--- src/rtl/sonar_ranger.sv ---
// sonar_ranger: memory-mapped ultrasonic ranger controller (HC-SR04 style).
// Sits on the data-memory bus beside RAM. A write of bit0=1 to CTRL starts a
// measurement: a TRIG_CYCLES-long trigger pulse is emitted, then the width of
// the returning echo pulse is counted in clocks of the synchronized domain.
// Ports:
//   clock, reset   system clock, synchronous active-high reset
//   wren, addr     bus write enable / word address
//   dataIn         bus write data (CTRL bit0 = start)
//   dataOut        registered read data, 0 when the sampled addr missed
//   hit            combinational decode of CTRL or RESULT address
//   trig           trigger pin to sensor
//   echo           echo pin from sensor (asynchronous)
//   busy           measurement in progress
// Map: BASE_ADDR   CTRL   read {29'b0, timeout, done, busy}
//      BASE_ADDR+1 RESULT read {zero-extended result}, writes ignored
module sonar_ranger #(
  parameter logic [11:0] BASE_ADDR      = 12'hFF0,
  parameter int          TRIG_CYCLES    = 500,
  parameter int          TIMEOUT_CYCLES = 1_500_000,
  parameter int          CNT_W          = 24
) (
  input  logic        clock,
  input  logic        reset,
  input  logic        wren,
  input  logic [11:0] addr,
  input  logic [31:0] dataIn,
  output logic [31:0] dataOut,
  output logic        hit,
  output logic        trig,
  input  logic        echo,
  output logic        busy
);

  typedef enum logic [1:0] {IDLE, TRIG, WAIT_ECHO, MEASURE} state_t;

  localparam logic [CNT_W-1:0] TRIG_LAST = CNT_W'(TRIG_CYCLES - 1);
  localparam logic [CNT_W-1:0] WAIT_LAST = CNT_W'(TIMEOUT_CYCLES - 1);
  localparam logic [CNT_W-1:0] MEAS_MAX  = CNT_W'(TIMEOUT_CYCLES);

  state_t             state, state_nx;
  logic [CNT_W-1:0]   cnt, cnt_nx;
  logic [CNT_W-1:0]   result, result_nx;
  logic               done, done_nx;
  logic               timeout, timeout_nx;
  logic               sync1, echo_s, echo_q;
  logic               rise, fall, start;
  logic               hit_ctrl, hit_res;
  logic               unused_data;

  // Only bit0 of a CTRL write has a meaning.
  assign unused_data = ^dataIn[31:1];

  assign hit_ctrl = (addr == BASE_ADDR);
  assign hit_res  = (addr == BASE_ADDR + 12'd1);
  assign hit      = hit_ctrl | hit_res;
  assign start    = wren & hit_ctrl & dataIn[0];
  assign busy     = (state != IDLE);

  // Two-flop synchronizer plus one delay stage for edge detection.
  always_ff @(posedge clock) begin
    if (reset) begin
      sync1  <= 1'b0;
      echo_s <= 1'b0;
      echo_q <= 1'b0;
    end else begin
      sync1  <= echo;
      echo_s <= sync1;
      echo_q <= echo_s;
    end
  end

  assign rise = echo_s & ~echo_q;
  assign fall = ~echo_s & echo_q;

  always_comb begin
    state_nx   = state;
    cnt_nx     = cnt;
    result_nx  = result;
    done_nx    = done;
    timeout_nx = timeout;
    case (state)
      IDLE: begin
        // Result is kept from the previous run until it is overwritten.
        if (start) begin
          state_nx   = TRIG;
          cnt_nx     = '0;
          done_nx    = 1'b0;
          timeout_nx = 1'b0;
        end
      end
      TRIG: begin
        if (cnt == TRIG_LAST) begin
          state_nx = WAIT_ECHO;
          cnt_nx   = '0;
        end else begin
          cnt_nx = cnt + 1'b1;
        end
      end
      WAIT_ECHO: begin
        // A rise on the last waiting cycle still counts as an echo.
        if (rise) begin
          state_nx = MEASURE;
          cnt_nx   = CNT_W'(1);
        end else if (cnt == WAIT_LAST) begin
          state_nx   = IDLE;
          timeout_nx = 1'b1;
          done_nx    = 1'b1;
          result_nx  = '0;
        end else begin
          cnt_nx = cnt + 1'b1;
        end
      end
      MEASURE: begin
        // A fall coinciding with saturation is a clean measurement.
        if (fall) begin
          state_nx  = IDLE;
          result_nx = cnt;
          done_nx   = 1'b1;
        end else if (cnt == MEAS_MAX) begin
          state_nx   = IDLE;
          result_nx  = MEAS_MAX;
          timeout_nx = 1'b1;
          done_nx    = 1'b1;
        end else if (echo_s) begin
          cnt_nx = cnt + 1'b1;
        end
      end
      default: state_nx = IDLE;
    endcase
  end

  always_ff @(posedge clock) begin
    if (reset) begin
      state   <= IDLE;
      cnt     <= '0;
      result  <= '0;
      done    <= 1'b0;
      timeout <= 1'b0;
      trig    <= 1'b0;
    end else begin
      state   <= state_nx;
      cnt     <= cnt_nx;
      result  <= result_nx;
      done    <= done_nx;
      timeout <= timeout_nx;
      // Registered so the pin cannot glitch on state decode.
      trig    <= (state_nx == TRIG);
    end
  end

  // Read port behaves like RAM: data for the address seen at this edge.
  // Status reflects registers before this edge's update.
  always_ff @(posedge clock) begin
    if (reset)         dataOut <= '0;
    else if (hit_ctrl) dataOut <= {29'b0, timeout, done, busy};
    else if (hit_res)  dataOut <= 32'(result);
    else               dataOut <= '0;
  end

endmodule

--- config.mk ---
export PLATFORM = ihp-sg13g2
export DESIGN_NAME = sonar_ranger
export DESIGN_NICKNAME = d
export VERILOG_FILES = /design/src/rtl/sonar_ranger.sv
export SDC_FILE = /design/constraint.sdc
export NUM_CORES = 1
export LEC_CHECK = 0
export ABC_AREA = 1
export BUFFER_PORTS_ARGS = -buffer_cell sg13g2_buf_2
export CORE_UTILIZATION = 35
export DETAILED_ROUTE_END_ITERATION = 8
export PLACE_DENSITY = 0.57
export SYNTH_ARGS = -nofsm -noshare
export SYNTH_HDL_FRONTEND = slang
export SYNTH_SLANG_ARGS = --single-unit
--- constraint.sdc ---
create_clock -name clock -period 3.8 [get_ports clock]
set_input_delay 0.19 -clock clock [delete_from_list [all_inputs] [get_ports clock]]
set_output_delay 0.19 -clock clock [all_outputs]
set_load 0.05 [all_outputs]
## After elaboration in Yosys (flattened, before gate mapping)

Index checks and enable logic that the tools add are counted.

| storage, ports and cells | value |
|---|---|
| register bits | 88 |
| bits in latches | 0 |
| bits in writable memories | 0 |
| memory bits (read-only) | 0 |
| input port bits | 48 |
| output and inout bits | 35 |
| logic and storage cells | 79 |
| memories kept | 0 |

| cells by class | value |
|---|---|
| add/sub/neg operators | 1 |
| multipliers | 0 |
| div/mod/pow operators | 0 |
| $lt $le $gt $ge | 0 |
| equality and inequality tests | 18 |
| shift-type cells | 0 |
| multiplexer cells | 30 |
| bitwise logic cells | 8 |
| reductions and logical operators | 10 |

Operators by type and width:

| cell | count |
|---|---|
| $mux 24 | 11 |
| $pmux 24 s4 | 1 |
| $eq 24x21->1 const B | 2 |
| $pmux 24 s2 | 1 |
| $add 24x1->24 const B | 1 |
| $eq 12x12->1 const B | 2 |
| $eq 24x9->1 const B | 1 |
| $ne 2x2->1 const B | 7 |
| $mux 2 | 6 |
| $reduce_and 5->1 | 2 |
| $pmux 2 s4 | 1 |
| $mux 1 | 6 |
| $mux 3 | 2 |
| $ne 3x3->1 const B | 2 |
| $pmux 1 s3 | 2 |
| $reduce_and 6->1 | 1 |
| $and 1x1->1 | 4 |
| $eq 2x1->1 const B | 2 |
| $eq 2x2->1 const B | 2 |
| $reduce_and 4->1 | 1 |
| $reduce_bool 2->1 | 2 |
| $not 1->1 | 3 |
| $reduce_bool 3->1 | 1 |
| $reduce_or 3->1 | 1 |
| other kinds (3) | 3 |

## Longest topological paths before layout

Gate-level depths: netlist of run 1.

| depth | value |
|---|---|
| depth after elaboration | 6 |
| depth in mapped cells | 16 |

## Least setup slack after synthesis of run 1

OpenSTA, ideal clock, no wires.

| path | value |
|---|---|
| path kind | register to register |
| from | register cnt[1] |
| to | register cnt[9] |
| setup time | 127 ps |
| arrival time | 1,143 ps |
| data required time | 3,673 ps |
| slack | 2,531 ps |
| cell stages (with the launch flop) | 12 |
| path buffers | 1 |
| cells stage by stage | dfrbpq_1 nand2_2 nor2_2 nand2_2 nor2_2 nand4_1 nand2_2 nor2_2 buf_8 a21oi_2 inv_4 nor3_2 |

| between the ends | value |
|---|---|
| longest elaborated chain between the ends | 5 |
| elaborated cells on any way between the ends | 14 |
| those cells by class | add/sub (1); eq/ne (5); mux (7); reduce/logical (1) |

Ends and longest elaborated chain:

| what | RTL line | source |
|---|---|---|
| from (decl) | 41 | `logic [CNT_W-1:0] cnt, cnt_nx;` |
| from (signal assigned) | 142 | `cnt <= cnt_nx;` |
| $add 24x1->24 | 96, 110, 125 |  |
| $mux 24 | 124 | `end else if (echo_s) begin` |
| $mux 24 | 119 | `end else if (cnt == MEAS_MAX) begin` |
| $mux 24 | 115 | `if (fall) begin` |
| $pmux 24 s4 | 81 | `case (state)` |

Several ways; a longest one is shown, not always the timed one. The select of a mux whose other input is x is not followed.
A chain may end at the register's enable or synchronous reset.

## Final worst setup path of run 1

| path | value |
|---|---|
| from | register cnt[21] |
| to | register cnt[15] |

| between the ends | value |
|---|---|
| longest elaborated chain between the ends | 3 |
| elaborated cells on any way between the ends | 8 |
| those cells by class | eq/ne (5); mux (2); reduce/logical (1) |

Ends and longest elaborated chain:

| what | RTL line | source |
|---|---|---|
| $eq 24x21->1 (tied with other cells) | 104 | `end else if (cnt == WAIT_LAST) begin` |
| $ne 3x3->1 (no line) (tied with other cells) | n/a |  |
| $reduce_and 5->1 (no line) or $pmux 24 s4 (tied branches) | n/a |  |

Several ways; a longest one is shown, not always the timed one.

==> results of run 1 <==
==> sequential cells by signal (all words and copies together), names as in the netlist <==
register  count
cnt          24
dataOut      24
timeout       1
sync1         1
state         2
done          1
trig          1
result       24
echo_s        1
echo_q        1
==> final cells by class <==
cell class	count	area, um^2
clock buffer	17	749
fill	1159	10400
inverter	54	305
multi-input combinational	282	2460
sequential	80	3920
tie	88	639
timing repair buffer	57	492
==> Yosys cell counts (all sizes together) <==
cell type	number	share of area [%]
nand2b	7	1.0
xnor2	1	0.21
nor3	27	4.5
and3	1	0.18
dfrbpq	80	57
o21ai	31	4.1
tiehi	1	0.11
nand3	30	4.0
a21oi	18	2.5
inv	54	4.4
nand2	64	7.0
a22oi	3	0.47
and2	2	0.26
nor4	2	0.32
nand3b	1	0.18
nand4	6	0.95
buf	20	2.5
nor2b	18	2.4
nor2	71	7.8
tielo	1	0.11
==> per-stage QoR <==
step	area, um^2	util (%)
2_1_floorplan	7490	-
3_3_place_gp	7810	41.1
3_5_place_dp	7810	41.1
4_1_cts	8560	45.0
5_1_grt	8560	45.0
6_report	8560	45.0
==> layer usage <==
layer / up-vias / global-route usage (%) / part of all wire [%]
Metal5: - / 0 / 0
Metal4: 0 / 0 / 1.1
Metal3: 34 / 8.62 / 45
Metal2: 1244 / 13.1 / 54
Metal1: 1653 / - / -
==> report_power, final <==
part           switching (mW)  internal [mW]  total (mW)
logic                  0.0312        0.00864      0.0399
registers            0.000349           1.14        1.14
clock network           0.263          0.628       0.892
==> cell families after synthesis <==
| family | count (synthesis) |
|---|---|
| simple gates | 229 |
| flops | 80 |
| buf+inv | 74 |
| compound gates | 52 |
| other cells | 2 |
| xor+xnor | 1 |
==> how the worst min path moves through the flow <==
stage / startpoint / end / slack [ps] / cells past startpoint
after floorplan: sync1 / echo_s / 250 / 1
after global placement: sync1 / echo_s / 250 / 1
after detailed placement: sync1 / echo_s / 250 / 1
after CTS: echo / sync1 / 30 / 2
after global routing: echo / sync1 / 50 / 2
final: echo / sync1 / 50 / 2
==> flow_summary_export.csv, run 1 <==
group,metric,value,unit
status,run_status,"finished with violations",
status,failing_checks,"max-fanout violations",
floorplanning,floorplan.initialDensity,36.1,%
finish,post_layout_nonfiller_instances,578,
critical_path,cpMostUsedCell,"nand2_1",
routing,dr_total_vias,2931,
placed_design,hpwl,9.04,mm
finish,most-common-layout-cells,"dfrbpq_1, tiehi, nor2_1",
critical_path,cp_top_family,"simple AND/OR/NAND/NOR gates",
clock_network,insertion_delay,290,ps
critical_path,critPathRequiredTime,3960,ps
sta,total_of_endpoints_with_negative_setup_slack_in_the_final_report,0,
critical_path,ff2ff_setup_slack,1960,ps
sta,fanout_violations,1,
clock_network,holdBufCountCts,0,
floorplanning,dieWidth,175,um
sta,finClkSkew,11.2,ps
critical_path,critPathMaxFanout,8,
clock_network,clock_tree.buffer_depth,2,
finish,layout.nets,628,
critical_path,worstSetupEndpoint,"cnt[15]",
placed_design,port_buffers,43,
routing,wl_per_cell,19.7,um
floorplanning,rows,36,
critical_path,worstSetupStartpoint,"cnt[21]",
logic_synthesis,synth.mux.area_fraction,0,%
floorplanning,die-area,0.0307,mm^2
global_route,grt_first_pass_wirelength,18.9,mm
floorplanning,io_pins,83,
logic_synthesis,synth_simple_gate_area_share,28.6,%
sta,postLayoutSetupSlackWorst,1960,ps
sta,worst_margin_pin_slew,262,ps
sta,timing.slew.headroom,89.5,%
critical_path,cp_slowest_stage_delay,210,ps
pwr,p_leak,690,nW
sta,rsz_0062_raised_after_global_routing,"no",
critical_path,crit_arrival,1990,ps
pwr,cellPowerDensity,242,mW/mm^2
placed_design,dpl_worst_slack,1910,ps
critical_path,timing_worst_setup_path_type,"reg2reg",
routing,drt_first_iter_violations,127,
critical_path,cp_num_cells,16,
floorplanning,well_tap_cells,0,
clock_network,worst_setup_hold_path_clk_slew,30,ps
logic_synthesis,yosys_warnings,1,
clock_network,cts_tree,"done",
logic_synthesis,synth_seq_cells,80,
routing,postRouteAntennaNets,0,
logic_synthesis,synth.distinct_cells,30,
global_route,grt_usage,5.31,%
critical_path,critical_path.slowest_cell,"dfrbpq_1",
routing,drt-metal2-wl,6.19,mm
finish,layout-drive-gt1-share,14.7,%
placed_design,dp_cells,561,
critical_path,path_cells,"inv_1 > nand2_1 > nor2_1 > nand2_1 > nor2_1 > nand2_1 > nand2_1 > nand2_1 > nand2_2 > nor2_2 > buf_1 > inv_1 > buf_1 > nor2_1 > nand3_1 > a21oi_1",
clock_network,post_cts_resize_count,0,
routing,drt_pre_antenna_iters,4,
global_route,antenna_found_initial,0,
critical_path,r2r_start,"cnt[21]",
global_route,pin_count_of_the_biggest_net_entering_global_routing,17,
job,drv.max_cap_violation_count,0,
critical_path,critical_path.startpoint_type,"register",
logic_synthesis,area_fraction_in_compound_gates_after_synthesis,7.03,%
sta,fin_setup_tns,0,ps
logic_synthesis,yosysSeqAreaShare,57.1,%
critical_path,r2r.worst_path.cells,16,
logic_synthesis,synth-xor-area-share,0.211,%
sta,post-route-min-period,1840,ps
sta,part_of_the_cycle_the_worst_path_needs,48.3,%
routing,wl_metal4,130,um
global_route,first_global_vias,3133,
logic_synthesis,syn-mean-instance-area,15.7,um^2
logic_synthesis,synth.cell_area,0.00687,mm^2
routing,detailroute.wirelength.metal3,5.08,mm
clock_network,clk_root_buffer_cell,"buf_8",
critical_path,timing.critical_path.buf_inv,4,
floorplanning,die_height,175,um
routing,route.detailed.drc,0,
sta,timing.final.max_slew_violations,0,
finish,syn2layout_area_growth,24.7,%
min_path,worst_hold_path_type,"in2reg",
pwr,irDropWorstVdd,1.75,mV
critical_path,worst_setup_path_end_kind,"register",
clock_network,cts_sinks,80,
logic_synthesis,main_combinational_cell_family_by_area_after_synthesis,"simple AND/OR/NAND/NOR gates",
placed_design,place.gp.congestion,0.476,
pwr,report.power.total,2.07,mW
finish,insertedDiodeCount,0,
clock_network,cts_inserted_buffers,17,
sta,fmax,544,MHz
global_route,globalRoute.totalOverflow,0,
sta,hold-worst-slack,54.2,ps
routing,finalWirelength,11.4,mm
sta,timing_hold_violations_final,0,
critical_path,worst_r2r_endpoint,"cnt[15]",
clock_network,post-cts-setup-buffer-count,0,
clock_network,cts.htree.levels,4,
logic_synthesis,syn_inst,438,
routing,via_per_inst,5.07,
floorplanning,core_area,0.0190,mm^2
(Power assumes the default switching activity.)
==> inputs of run 2 (changes only) <==
==> constraint.sdc (replaced) <==
create_clock -name clock -period 1.7 [get_ports clock]
set_input_delay 0.085 -clock clock [delete_from_list [all_inputs] [get_ports clock]]
set_output_delay 0.085 -clock clock [all_outputs]
set_load 0.05 [all_outputs]
==> flow_summary_export.csv, run 2 (synthesis results as in run 1) <==
group,metric,value,unit
status,failing_checks,"max-fanout violations",
critical_path,r2r.worst_path.cells,12,
floorplanning,io_pins,83,
global_route,grt_usage,5.25,%
min_path,worst_hold_path_type,"in2reg",
sta,fmax,642,MHz
global_route,first_global_vias,3075,
critical_path,worst_setup_path_end_kind,"register",
sta,timing.final.max_slew_violations,0,
critical_path,critPathRequiredTime,1880,ps
status,run_status,"finished with violations",
global_route,pin_count_of_the_biggest_net_entering_global_routing,17,
finish,syn2layout_area_growth,27.1,%
pwr,cellPowerDensity,530,mW/mm^2
clock_network,clk_root_buffer_cell,"buf_8",
critical_path,cp_num_cells,12,
job,drv.max_cap_violation_count,0,
sta,hold-worst-slack,57.7,ps
floorplanning,core_area,0.0190,mm^2
floorplanning,die-area,0.0307,mm^2
finish,most-common-layout-cells,"dfrbpq_1, tiehi, nor2_1",
global_route,antenna_found_initial,0,
critical_path,timing.critical_path.buf_inv,0,
sta,worst_margin_pin_slew,256,ps
routing,drt_pre_antenna_iters,4,
routing,route.detailed.drc,0,
critical_path,critPathMaxFanout,5,
routing,finalWirelength,11.3,mm
critical_path,timing_worst_setup_path_type,"reg2reg",
sta,rsz_0062_raised_after_global_routing,"no",
routing,wl_per_cell,19.1,um
floorplanning,floorplan.initialDensity,36.1,%
clock_network,cts_inserted_buffers,17,
sta,fin_setup_tns,0,ps
pwr,p_leak,680,nW
pwr,irDropWorstVdd,25.9,mV
sta,finClkSkew,12.3,ps
floorplanning,die_height,175,um
min_path,min_path_cells,4,
routing,postRouteAntennaNets,0,
placed_design,hpwl,9.10,mm
clock_network,cts.htree.levels,4,
finish,layout.nets,643,
finish,insertedDiodeCount,0,
sta,post-route-min-period,1560,ps
routing,dr_total_vias,3004,
critical_path,crit_arrival,1730,ps
floorplanning,rows,36,
clock_network,insertion_delay,300,ps
floorplanning,dieWidth,175,um
finish,layout_top_registers,"cnt x24, dataOut x24, result x24",
critical_path,ff2ff_setup_slack,140,ps
global_route,globalRoute.totalOverflow,0,
critical_path,cp_top_family,"simple AND/OR/NAND/NOR gates",
sta,timing.slew.headroom,89.8,%
routing,via_per_inst,5.07,
critical_path,critical_path.slowest_cell,"dfrbpq_1",
sta,part_of_the_cycle_the_worst_path_needs,91.6,%
floorplanning,well_tap_cells,0,
global_route,grt_first_pass_wirelength,18.4,mm
critical_path,path_cells,"nand2_2 > nor2_2 > nand2_2 > nor2_2 > nand2_1 > nor3_2 > nand2_1 > nor3_2 > nand2_1 > nor2_1 > nor2_1 > nor2_1",
clock_network,clock_tree.buffer_depth,2,
sta,fanout_violations,1,
clock_network,cts_sinks,80,
routing,drt_first_iter_violations,160,
placed_design,port_buffers,43,
clock_network,worst_setup_hold_path_clk_slew,30,ps
critical_path,cp_slowest_stage_delay,230,ps
sta,total_of_endpoints_with_negative_setup_slack_in_the_final_report,0,
placed_design,place.gp.congestion,0.476,
critical_path,critical_path.startpoint_type,"register",
sta,timing_hold_violations_final,0,
finish,layout-drive-gt1-share,15.3,%
clock_network,cts_tree,"done",
==> run 2: through the flow <==
stage          total power, mW  worst slack (ps)  std cells  util, %  instance area (um^2)
4_1_cts                   4.66              98.3        590     45.8                  8700
3_3_place_gp              2.66               134        571     41.7                  7920
5_1_grt                   4.76             0.457        593     45.9                  8730
6_report                  4.63               142        593     45.9                  8730
2_1_floorplan             2.64               431        524        -                  7490
3_5_place_dp              2.66               125        571     41.7                  7920
==> run 2: layout make-up <==
| cell class | count | area [um^2] |
|---|---|---|
| clock buffer | 17 | 749 |
| fill | 1162 | 10300 |
| inverter | 54 | 307 |
| multi-input combinational | 282 | 2460 |
| sequential | 80 | 3920 |
| tie | 88 | 639 |
| timing repair buffer | 72 | 655 |
==> run 2: worst paths after layout <==
check	startpoint	to
max	cnt[1]	cnt[20]
min	addr[0]	dataOut[1]
max reg2reg	cnt[1]	cnt[20]
min reg2reg	sync1	echo_s
==> run 2: power by group <==
group	switching (mW)	internal, mW	total [mW]
combinational	0.0705	0.0249	0.0954
sequential	0.000790	2.55	2.55
clock	0.577	1.41	1.98
total	0.648	3.98	4.63
==> run 2: timing repair <==
item / 4_1_cts / 5_1_grt
setup buffers: 0 / 3
endpoints found under the setup margin: 0 / 18
gates resized for setup: 0 / 4
hold endpoints to repair: 4 / 0
hold buffers: 2 / 0
==> run 2: worst reg2reg max path: stages, from the launching register on <==
cell      delay, ps
dfrbpq_1        230
nand2_2         120
nor2_2          100
nand2_2         100
nor2_2           90
nand2_1         100
nor3_2          100
nand2_1         130
nor3_2          180
nand2_1          80
nor2_1          110
nor2_1           60
nor2_1           60
==> run 2: layer usage <==
layer   routed length (um)  share of wire, %  global-route usage (%)  vias to the layer above
Metal5                   0                 0                       0                        -
Metal4                 288               2.5                       0                        0
Metal3                5090                45                    8.58                       46
Metal2                5920                52                    12.9                     1276
Metal1                   -                 -                       -                     1682
